[config.mk]
export PLATFORM = asap7
export DESIGN_NAME = pll40_period_meter
export DESIGN_NICKNAME = d
export VERILOG_FILES = /design/src/rtl/pll40_pkg.sv /design/src/rtl/pll40_period_meter.sv
export SDC_FILE = /design/constraint.sdc
export NUM_CORES = 1
export LEC_CHECK = 0
export BUFFER_PORTS_ARGS = -buffer_cell BUFx2_ASAP7_75t_R
export CAP_MARGIN = 20
export CORE_ASPECT_RATIO = 1.25
export CORE_MARGIN = 1.2
export CORE_UTILIZATION = 49
export CORNER = WC
export DETAILED_ROUTE_END_ITERATION = 12
export HOLD_SLACK_MARGIN = 15.0
export PLACE_DENSITY = 0.74
export SLEW_MARGIN = 20
export SYNTH_ARGS = -nofsm -noshare
export SYNTH_HDL_FRONTEND = slang
export SYNTH_SLANG_ARGS = --single-unit
[constraint.sdc]
# times in ps, capacitances in fF
create_clock -name clk -period 930 [get_ports clk]
set_input_delay 139.5 -clock clk [delete_from_list [all_inputs] [get_ports clk]]
set_output_delay 139.5 -clock clk [all_outputs]
set_load 1 [all_outputs]
[src/rtl/pll40_pkg.sv]
// pll40_pkg: shared lock-state type, widths and NCO modulus helper for the pll40 core model
package pll40_pkg;

    localparam int ACC_W    = 28;
    localparam int PERIOD_W = 16;

    typedef enum logic {SEARCH, LOCKED} lock_state_e;

    function automatic logic [ACC_W-1:0] pll40_mod(
        input logic [ACC_W-1:0] p,
        input logic [3:0]       divr,
        input logic [2:0]       divq
    );
        return (p * (ACC_W'(divr) + ACC_W'(1))) << divq;
    endfunction

endpackage

[src/rtl/pll40_period_meter.sv]
// pll40_period_meter: synchronises the reference clock and measures its period in clk cycles
// Ports: clk, rst (sync active-high); ref_clk async reference; ref_sync synchronised level;
//        period P of the measurement ending now; meas_valid one-cycle strobe; ref_lost counter saturated.
module pll40_period_meter
    import pll40_pkg::*;
#(
    parameter int W = PERIOD_W
) (
    input  logic         clk,
    input  logic         rst,
    input  logic         ref_clk,
    output logic         ref_sync,
    output logic [W-1:0] period,
    output logic         meas_valid,
    output logic         ref_lost
);

    logic         s1_q, s1_d, s2_q, s2_d, prev_q, prev_d, armed_q, armed_d;
    logic [W-1:0] cnt_q, cnt_d;
    logic         edge_det, sat;

    // armed_q: an edge has started a count, so the next edge completes a measurement.
    // A saturated counter disarms, because its value no longer describes a real period.
    // When an edge and saturation coincide the edge wins: it restarts counting and re-arms.
    always_comb begin
        s1_d       = ref_clk;
        s2_d       = s1_q;
        prev_d     = s2_q;
        edge_det   = s2_q & ~prev_q;
        sat        = &cnt_q;
        ref_sync   = s2_q;
        period     = cnt_q + W'(1);
        meas_valid = edge_det & armed_q & ~sat;
        ref_lost   = sat & ~edge_det;
        cnt_d      = edge_det ? '0 : (sat ? cnt_q : cnt_q + W'(1));
        armed_d    = edge_det | (armed_q & ~sat);
    end

    always_ff @(posedge clk) begin
        if (rst) begin
            s1_q    <= 1'b0;
            s2_q    <= 1'b0;
            prev_q  <= 1'b0;
            armed_q <= 1'b0;
            cnt_q   <= '0;
        end else begin
            s1_q    <= s1_d;
            s2_q    <= s2_d;
            prev_q  <= prev_d;
            armed_q <= armed_d;
            cnt_q   <= cnt_d;
        end
    end

endmodule

==> metrics.md, run 1 <==
| Metric | Value |
|---|---|
| Yosys cell types | `21` |
| Largest net degree at the start of global routing | `16` |
| First-pass GRT wire length | `361 microns` |
| Total core area | `26.6 sq um` |
| Fin crit share | `73.3%` |
| Post-DP HPWL | `166 microns` |
| Overflow left after global routing | `0` |
| RSZ-0062 raised after global routing | `false` |
| Final setup violation count | `0` |
| ANT cells | `0` |
| Fin util | `60.5%` |
| Sequential cell area fraction in the yosys report | `42.2%` |
| Nets | `119` |
| CP Launch Type | `register` |
| Syn Inst Count | `98` |
| Total Negative Setup Slacks | `0 ps` |
| Fin area | `16.1 sq um` |
| I/O Buffers | `21` |
| Fin. max-slew vios | `0` |
| CTS Sinks | `20` |
| Drt pass-1 iters | `3` |
| Cells after DPL | `153` |
| Die H | `8.33 microns` |
| Critical-path cell list | `OR5x1 > OR3x2 > NOR2x1 > OA21x2 > BUFx2` |
| Crit-path max cell delay | `117 ps` |
| Worst slew pin tran | `149 ps` |
| Power Density | `2020 mW/mm^2` |
| Crit. End Element | `primary output` |
| DRC | `0` |
| Drt via density | `5.45` |
| Layout Cells excl Fill | `157` |
| CP Class | `reg2out` |
| Yosys reg bits | `20` |
| Die width | `7.15 microns` |
| Most frequent cells in the layout | `BUFx2 (24), DFFHQNx1 (20), OA21x2 (16)` |
| Outcome | `completed` |
| Post-CTS sizing | `0` |
| Vias | `856` |
| Worst R2R Start | `cnt_q[0]$_SDFFE_PP0N_` |
| Number of global-route vias before repair | `856` |
| Share of cells above drive strength 1 | `57.4%` |
| Reg2reg path depth | `4` |
| Routed WL per cell | `1.35 microns` |
| Num CTS Buffers | `3` |
| Cell family with most CP delay | `simple AND/OR/NAND/NOR gates` |
| Iteration-0 DRC count of the detailed router | `3` |
| Worst Path Buf+Inv | `1` |
| Slowest-stage cell, CP | `DFFHQNx1` |
| Post-Synthesis Cell Area | `13.8 sq um` |
| IO Pins | `22` |
| Max Cap Violations | `0` |
| Peak VDD IR | `1100 uV` |
| Final Critical Period | `682 ps` |
| Max H-tree Level | `1` |
| Cts hold-fix bufs | `0` |
| Worst path arrival time | `542 ps` |
| Layout area overhead | `16.8%` |
| Final Hold Fails | `0` |
| Pleak | `0.229 uW` |
| Worst skew pair latency | `71 ps` |
| GP Congestion | `0.454` |
| Number of cells on the worst hold path | `1` |
| Mapped Nets | `101` |
| Flop-to-flop setup slack | `459 ps` |
| GR Util All Layers | `4.85%` |
| CTS tree | `built` |
| Setup Buffers After CTS | `0` |
| Warnings, synthesis | `1` |
| Max FO, Critical Path | `13` |
| Worst Hold Class | `reg2reg` |
| Commonest non-fill, non-tap cell in the layout | `BUFx2` |
| CTS root buf | `BUFx2` |
| Syn Area/Cell | `0.141 sq um` |
| Setup Skew | `7.88 ps` |
| DP Area | `15.8 sq um` |
| Required @ worst endpoint | `791 ps` |
| Row count | `21` |
| Max Clock Freq | `1.47 GHz` |
| Worst-path clk slew | `58 ps` |
| Die area | `59.6 sq um` |
| Reg-to-Reg End | `cnt_q[10]$_SDFFE_PP0N_` |
| Worst Hold End | `ref_sync$_SDFF_PP0_` |
| Slew HR | `53.4%` |
| Max Root-Sink Buffers | `2` |
| Post-Route WL | `212 microns` |
| Antenna Nets Post-Route | `0` |
| Starting Density | `51.8%` |
| Critical hold path startpoint | `s1_q$_SDFF_PP0_` |
-- cell type report --
cell class                      instances  area, sq um
Inverter                                6        0.262
Timing Repair Buffer                   21         1.53
Tap cell                               42         1.22
Sequential cell                        20         5.83
Clock buffer                            3        0.219
Multi-Input combinational cell         64         6.98
Clock inverter                          1       0.0729
Fill cell                             149         10.5
-- layer usage --
metal  global-route usage, %  routed length, microns  up-vias
M2                      8.54                      77      446
M3                      10.2                     107       33
M6                         0                       0        0
M4                      2.40                      15       15
M5                      2.66                      12        0
M1                         -                       -      362
M7                         0                       0        -
-- per-stage QoR --
stage	hold WS [ps]	power (uW)	setup WS (ps)
2_1_floorplan	71.1	23.5	394
3_3_place_gp	73.8	24.1	345
3_5_place_dp	74.3	24.1	341
4_1_cts	74.4	32.8	249
5_1_grt	75.8	33.5	228
6_report	73.6	32.7	248
-- state kept, by name, summed over array words and instances (netlist names) --
| signal | count |
|---|---|
| prev_q | 1 |
| cnt_q | 16 |
| ref_sync | 1 |
| s1_q | 1 |
| armed_q | 1 |
-- worst max-delay path by stage --
| stage | startpoint | end | slack, ps | cells after the start |
|---|---|---|---|---|
| after floorplan | cnt_q[0]$_SDFFE_PP0N_ | ref_lost | 394 | 6 |
| after global placement | cnt_q[0]$_SDFFE_PP0N_ | ref_lost | 345 | 5 |
| after detailed placement | cnt_q[0]$_SDFFE_PP0N_ | ref_lost | 341 | 5 |
| after CTS | cnt_q[0]$_SDFFE_PP0N_ | ref_lost | 249 | 5 |
| after global routing | cnt_q[0]$_SDFFE_PP0N_ | ref_lost | 228 | 5 |
| final | cnt_q[0]$_SDFFE_PP0N_ | ref_lost | 248 | 5 |
-- cells by family after synthesis --
kind of cell	count (synthesis)	share of synthesized area, %
flops	20	42.2
xor+xnor	9	10.5
buf+inv	14	7.18
compound gates	25	19.2
simple gates	30	20.9
-- cell usage after synthesis, drive strengths merged --
cell    number  share of area, %
INV          6               1.9
OR3          4               2.6
XNOR2        1               1.2
XOR2         8               9.3
BUF          8               5.3
OA21        16                12
OR2          3               2.1
AO21         1              0.63
AND2         7               4.4
OR5          3               2.5
NOR2         7               4.4
OR4          3               2.3
OAI21        4               3.4
OA211        4               3.4
DFFHQN      20                42
NAND2        2               1.3
NOR3         1               1.2
-- power breakdown --
group          internal, uW  switching, uW  total (uW)
registers              20.4          0.411        20.8
clock network          2.98           6.42        9.41
logic                  1.22           1.00        2.40
(Power assumes the default switching activity.)
==> run 2, diff against run 1 <==
ABC_AREA = 1   (was unset)
PLACE_DENSITY = 0.75   (was 0.74)
clock period = 567 ps   (was 930 ps; I/O delays follow)
==> run 2 against run 1 <==
Effect of this change:
- sequential cell count stayed put
- utilization is 1.4 points lower
- combinational power is 100% higher
- critical path depth is 1 higher
- largest cell class unchanged
- final cell count is 35% higher
- sequential power is 64% higher
- global-route usage is 0.50 points higher
- worst hold slack worse by 45 ps
==> metrics.md, run 2 <==
| Metric | Value |
|---|---|
| CP Launch Type | `register` |
| Yosys cell types | `18 (-14%)` |
| CP Class | `reg2out` |
| Simple-gate share of the synthesized area | `30.1% (+9.2 points)` |
| Overflow left after global routing | `0 (unchanged)` |
| Yosys top cell area share | `33.1% (-9.1 points)` |
| Drt pass-1 iters | `2 (-1)` |
| GR M4 Demand/Resource | `2.07% (-0.33 points)` |
| Critical Path Most Common Cell | `NAND2x1` |
| Critical-path cell list | `NOR2x2 > NAND2x1 > NOR3x1 > NAND2x1 > XOR2x2 > BUFx2` |
| Syn Inst Count | `141 (+44%)` |
| Number of global-route vias before repair | `1,097 (+28%)` |
| Setup Buffers After CTS | `0 (unchanged)` |
| Die H | `9.10 microns (+9.2%)` |
| Warnings, synthesis | `1 (unchanged)` |
| Final Hold Fails | `0 (unchanged)` |
| Yosys reg bits | `20 (unchanged)` |
| Crit. End Element | `primary output` |
| Required @ worst endpoint | `482 ps (-309 ps)` |
| Max Clock Freq | `1.94 GHz` |
| Pleak | `0.254 uW (+11%)` |
| Adder-Cell Fraction of Synth Area | `0% (unchanged)` |
| Outcome | `completed` |
| GR Util All Layers | `5.36% (+0.50 points)` |
| Cell taking the most area after synthesis | `DFFHQNx1` |
| Fill count | `191 (+28%)` |
| FFs w/ async S/R, synth | `0% (unchanged)` |
| M2 Track Usage GR | `10.0% (+1.5 points)` |
| Die width | `7.76 microns (+8.6%)` |
| Most flops, register | `cnt_q` |
| DRC | `0 (unchanged)` |
| Hold_ws | `28.8 ps (-44.8 ps)` |
| Die area | `70.6 sq um (+19%)` |
| Vias | `1,080 (+26%)` |
| Fin util | `59.2% (-1.4 points)` |
| Final Critical Period | `516 ps` |
| CTS root buf | `BUFx2` |
| ANT cells | `0 (unchanged)` |
| Routed WL per cell | `1.29 microns (-4.3%)` |
| Layout area overhead | `15.3%` |
| Post-DP HPWL | `229 microns (+38%)` |
| Nets | `168 (+41%)` |
| CTS tree | `built` |
| Post-Route WL | `274 microns (+29%)` |
| Most used routing layer in global routing | `M3` |
| Worst Path Buf+Inv | `1 (unchanged)` |
| Post-synth top flop | `DFFHQNx1` |
| Post-Synthesis Cell Area | `17.6 sq um (+27%)` |
| Commonest cells in the netlist | `INVx1 (28), DFFHQNx1 (20), AOI21x1 (18), NAND2x1 (18), NOR2x1 (14)` |
| Total core area | `34.3 sq um (+29%)` |
| RSZ-0062 raised after global routing | `false` |
| Slew HR | `51.7% (-1.7 points)` |
| Complex-gate fraction of the synthesized area | `18.4% (-0.83 points)` |
| Fin. max-slew vios | `0 (unchanged)` |
| IO Pins | `22 (unchanged)` |
| Sequential cell area fraction in the yosys report | `33.1% (-9.1 points)` |
| Most frequent cells in the layout | `INVx1 (28), BUFx2 (26), DFFHQNx1 (20)` |
| Max Root-Sink Buffers | `2 (unchanged)` |
| Peak VDD IR | `1240 uV (+13%)` |
| Worst slew pin tran | `154 ps (+5.48 ps)` |
| Count leader, synth | `INVx1` |
| Row count | `24 (+14%)` |
| Antenna Nets Post-Route | `0 (unchanged)` |
| Worst-path clk slew | `58 ps (about the same)` |
| Fin crit share | `91.0%` |
| Commonest non-fill, non-tap cell in the layout | `INVx1` |
| Syn Area/Cell | `0.125 sq um (-11%)` |
| Mapped Nets | `144 (+43%)` |
| Largest register FFs | `16 (unchanged)` |
| Area contributors post-synth | `DFFHQNx1 (33%), AOI21x1 (12%), NAND2x1 (8.9%)` |
| Post-CTS sizing | `0 (unchanged)` |
| First-pass GRT wire length | `473 microns (+31%)` |
| Setup Skew | `7.37 ps (-0.516 ps)` |
| CTS Sinks | `20 (unchanged)` |
| Largest net degree at the start of global routing | `17 (+1)` |
| Final setup violation count | `0 (unchanged)` |
| Drt via density | `5.09 (-6.6%)` |
| Worst Hold Class | `in2reg` |
| Cell family with most CP delay | `simple AND/OR/NAND/NOR gates` |
| Flop-to-flop setup slack | `154 ps (-305 ps)` |
| Num CTS Buffers | `3 (unchanged)` |
| Slowest-stage cell, CP | `DFFHQNx1` |
| Cts hold-fix bufs | `0 (unchanged)` |
| Worst path arrival time | `431 ps (-111 ps)` |
| M3 usage | `11.6% (+1.4 points)` |
| Iteration-0 DRC count of the detailed router | `6 (+3)` |
| Power Density | `2690 mW/mm^2 (+33%)` |
| Largest family of logic cells by synthesized area | `simple AND/OR/NAND/NOR gates` |
| Max FO, Critical Path | `6 (-7)` |
| Crit-path max cell delay | `114 ps (-3 ps)` |
| Post-synthesis xor/xnor area fraction | `7.29% (-3.2 points)` |
| Starting Density | `51.3% (-0.51 points)` |
| Max Cap Violations | `0 (unchanged)` |
| Worst skew pair latency | `71 ps (about the same)` |
| I/O Buffers | `21 (unchanged)` |
| Total Negative Setup Slacks | `0 ps (unchanged)` |
| Share of cells above drive strength 1 | `31.1% (-26 points)` |
| GP Congestion | `0.464 (+2.2%)` |
| Max H-tree Level | `1 (unchanged)` |
-- run 2: final timing paths --
path,start,end,cells after the start
max reg2reg,cnt_q[0]$_SDFFE_PP0N_,cnt_q[9]$_SDFFE_PP0N_,7
max,cnt_q[0]$_SDFFE_PP0N_,period[15],6
min,ref_clk,s1_q$_SDFF_PP0_,3
min reg2reg,s1_q$_SDFF_PP0_,ref_sync$_SDFF_PP0_,1
-- run 2: cell type report --
| class | instances | area [sq um] | share of cell area [%] |
|---|---|---|---|
| clock buffer | 3 | 0.219 | 1.08 |
| clock inverter | 1 | 0.0729 | 0.359 |
| inverter | 29 | 1.28 | 6.32 |
| multi-input combinational | 88 | 9.81 | 48.3 |
| sequential | 20 | 5.83 | 28.7 |
| tap | 48 | 1.40 | 6.90 |
| timing repair buffer | 23 | 1.68 | 8.26 |
-- run 2: kinds of logic after synthesis --
kind of cell / Yosys count
simple gates: 52
compound gates: 28
flops: 20
buf+inv: 33
xor+xnor: 8
-- run 2: routing by layer --
metal  vias up  part of all wire, %  wire, microns
M4          15                  6.9             19
M5           0                  4.7             13
M7           -                    0              0
M3          33                   53            146
M1         470                    -              -
M6           0                    0              0
M2         562                   35             95
-- run 2: where the power goes --
part | total (uW) | internal (uW) | switching, uW
registers | 34.2 | 33.4 | 0.710
logic | 4.86 | 1.94 | 2.72
clock network | 15.5 | 4.90 | 10.6
-- run 2: tightest hold or removal path, delay by kind of cell --
kind / cells / cell delay, ps
buffers and inverters: 2 / 34
and+or+nand+nor: 1 / 12
-- run 2: through the flow --
stage | cell area [sq um] | total power (uW) | worst slack (ps) | instances
global route | 20.3 | 56.4 | 25.1 | 212
finish | 20.3 | 54.5 | 51.0 | 212
CTS | 20.3 | 55.1 | 48.2 | 212
floorplan | 17.6 | 39.2 | 140 | 141
global placement | 20.0 | 40.4 | 147 | 208
detailed placement | 20.0 | 40.5 | 140 | 208
==> run 3, diff against run 2 <==
BUFFER_PORTS_ARGS = -buffer_cell BUFx4_ASAP7_75t_R   (was -buffer_cell BUFx2_ASAP7_75t_R)
CORE_UTILIZATION = 50   (was 49)
PLACE_DENSITY = 0.76   (was 0.75)
SETUP_SLACK_MARGIN = 40.0   (was unset)
==> run 3 against run 2 <==
Effect of this change:
- register-to-register slack better by 3 ps
- utilization is 3.0 points higher
- sequential cell count stayed put
- largest cell class unchanged
==> metrics.md, run 3 (synthesized netlist as in run 2, its figures left out) <==
| Metric | Value |
|---|---|
| Outcome | `completed` |
| Worst setup path startpoint | `cnt_q[0]$_SDFFE_PP0N_` |
| Fin crit share | `89.5% (-1.5 points)` |
| Crit-path max cell delay | `113 ps (-2 ps)` |
| Most used routing layer in global routing | `M3` |
| Post-DP HPWL | `229 microns (-0.31%)` |
| Max H-tree Level | `1 (unchanged)` |
| Number of cells on the worst hold path | `2 (-1)` |
| Power Density | `2550 mW/mm^2 (-5.1%)` |
| RSZ-0062 raised after global routing | `false` |
| Most flops, register | `cnt_q` |
| Worst path arrival time | `423 ps (-8 ps)` |
| Peak VDD IR | `1090 uV (-12%)` |
| Overflow left after global routing | `0 (unchanged)` |
| IO Pins | `22 (unchanged)` |
| Critical-path cell list | `NOR2x2 > BUFx2 > NAND3x1 > OAI21x1 > NAND2x1 > INVx1 > BUFx4` |
| Crit path depth | `7 (+1)` |
| CP Capture Point | `period[7]` |
| Reg2reg path depth | `7 (unchanged)` |
| Antenna Nets Post-Route | `0 (unchanged)` |
| Routed WL per cell | `1.28 microns (-0.83%)` |
| Worst R2R Start | `cnt_q[0]$_SDFFE_PP0N_` |
| CP Class | `reg2out` |
| CTS tree | `built` |
| Reg-to-Reg End | `cnt_q[14]$_SDFFE_PP0N_` |
| Largest net degree at the start of global routing | `17 (unchanged)` |
| CTS root buf | `BUFx2` |
| Num CTS Buffers | `3 (unchanged)` |
| M3 usage | `11.4% (-0.16 points)` |
| Commonest non-fill, non-tap cell in the layout | `INVx1` |
| Slew HR | `51.8% (+0.095 points)` |
| Layout Cells excl Fill | `213 (+0.47%)` |
| Die H | `9.03 microns (-0.74%)` |
| Required @ worst endpoint | `482 ps (about the same)` |
| Fin. max-slew vios | `0 (unchanged)` |
| Max FO, Critical Path | `6 (unchanged)` |
| Iteration-0 DRC count of the detailed router | `32 (+26)` |
| Worst skew pair latency | `69 ps (-2 ps)` |
| Cell family with most CP delay | `simple AND/OR/NAND/NOR gates` |
| Fin util | `62.2% (+3.0 points)` |
| Worst slew pin tran | `154 ps (-0.303 ps)` |
| Hold_ws | `37.5 ps (+8.70 ps)` |
| Max Clock Freq | `1.97 GHz (+1.6%)` |
| GP Congestion | `0.458 (-1.3%)` |
| Pleak | `0.291 uW (+15%)` |
| Final Critical Period | `508 ps (-8.31 ps)` |
| Crit. End Element | `primary output` |
| Final Hold Fails | `0 (unchanged)` |
| Total core area | `33.9 sq um (-1.0%)` |
| I/O Buffers | `21 (unchanged)` |
| Layout area overhead | `19.9%` |
| Drt pass-1 iters | `2 (unchanged)` |
| GR M4 Demand/Resource | `2.04% (-0.030 points)` |
| Slowest-stage cell, CP | `DFFHQNx1` |
| Flop-to-flop setup slack | `157 ps (+3 ps)` |
| Vias | `1,114 (+3.1%)` |
| M2 Track Usage GR | `10.7% (+0.65 points)` |
| Most frequent cells in the layout | `INVx1 (28), BUFx4 (21), DFFHQNx1 (20)` |
| Share of cells above drive strength 1 | `32.7% (+1.6 points)` |
| FF/Latch Area | `5.83 sq um (unchanged)` |
| Fill count | `193 (+1.0%)` |
| ANT cells | `0 (unchanged)` |
| CP Launch Type | `register` |
| Max Cap Violations | `0 (unchanged)` |
| Worst Path Buf+Inv | `3 (+2)` |
| First-pass GRT wire length | `486 microns (+2.7%)` |
| Post-Route WL | `273 microns (-0.36%)` |
| CTS Sinks | `20 (unchanged)` |
| Worst-path clk slew | `54 ps (-3 ps)` |
| Row count | `24 (unchanged)` |
| Multi-input gate area | `9.93 sq um (+1.2%)` |
| Total Negative Setup Slacks | `0 ps (unchanged)` |
| Starting Density | `51.8% (+0.53 points)` |
| Final setup violation count | `0 (unchanged)` |
| DRC | `0 (unchanged)` |
| Cells after DPL | `208 (unchanged)` |
| Die width | `7.71 microns (-0.70%)` |
| Drt via density | `5.23 (+2.7%)` |
| Largest register FFs | `16 (unchanged)` |
| Die area | `69.6 sq um (-1.4%)` |
| GR Util All Layers | `5.41% (+0.054 points)` |
| Nets | `170 (+1.2%)` |
| Worst Hold Class | `in2reg` |
| Number of global-route vias before repair | `1,128 (+2.8%)` |
| Cts hold-fix bufs | `0 (unchanged)` |
| Setup Skew | `8.33 ps (+0.967 ps)` |
| Max Root-Sink Buffers | `2 (unchanged)` |
run 3: repair_timing:
item	4_1_cts	5_1_grt
gates resized for setup	0	2
setup endpoints to repair	0	4
setup buffers	0	2
run 3: worst min-delay path by stage:
stage                    startpoint             endpoint
floorplan           s1_q$_SDFF_PP0_  ref_sync$_SDFF_PP0_
global placement    s1_q$_SDFF_PP0_  ref_sync$_SDFF_PP0_
detailed placement  s1_q$_SDFF_PP0_  ref_sync$_SDFF_PP0_
CTS                             rst   armed_q$_SDFF_PP0_
global route                    rst   armed_q$_SDFF_PP0_
finish                          rst   armed_q$_SDFF_PP0_
run 3: power breakdown:
group          leakage [uW]  internal [uW]  switching (uW)
combinational         0.237           2.66            2.84
sequential           0.0516           33.4           0.692
clock               0.00283           4.30            9.54
total                 0.291           40.4            13.1
run 3: area by class of cell:
cell class | instances | share of cell area [%]
Sequential cell | 20 | 27.6
Timing Repair Buffer | 25 | 11.5
Tap cell | 48 | 6.63
Multi-Input combinational cell | 88 | 47.1
Inverter | 29 | 6.08
Clock buffer | 3 | 1.04
run 3: per-layer routing:
layer	vias up	routed length, microns
M7	-	0
M6	0	0
M5	0	13
M4	13	20
M3	37	143
M2	591	95
M1	473	-
run 3: per-stage QoR:
step	power [uW]	setup WS, ps	cell area (sq um)
finish	53.8	59.3	21.1
global route	55.2	41.7	21.1
CTS	53.7	44.8	20.8
detailed placement	41.1	130	20.6
global placement	41.0	138	20.6
floorplan	39.2	140	17.6
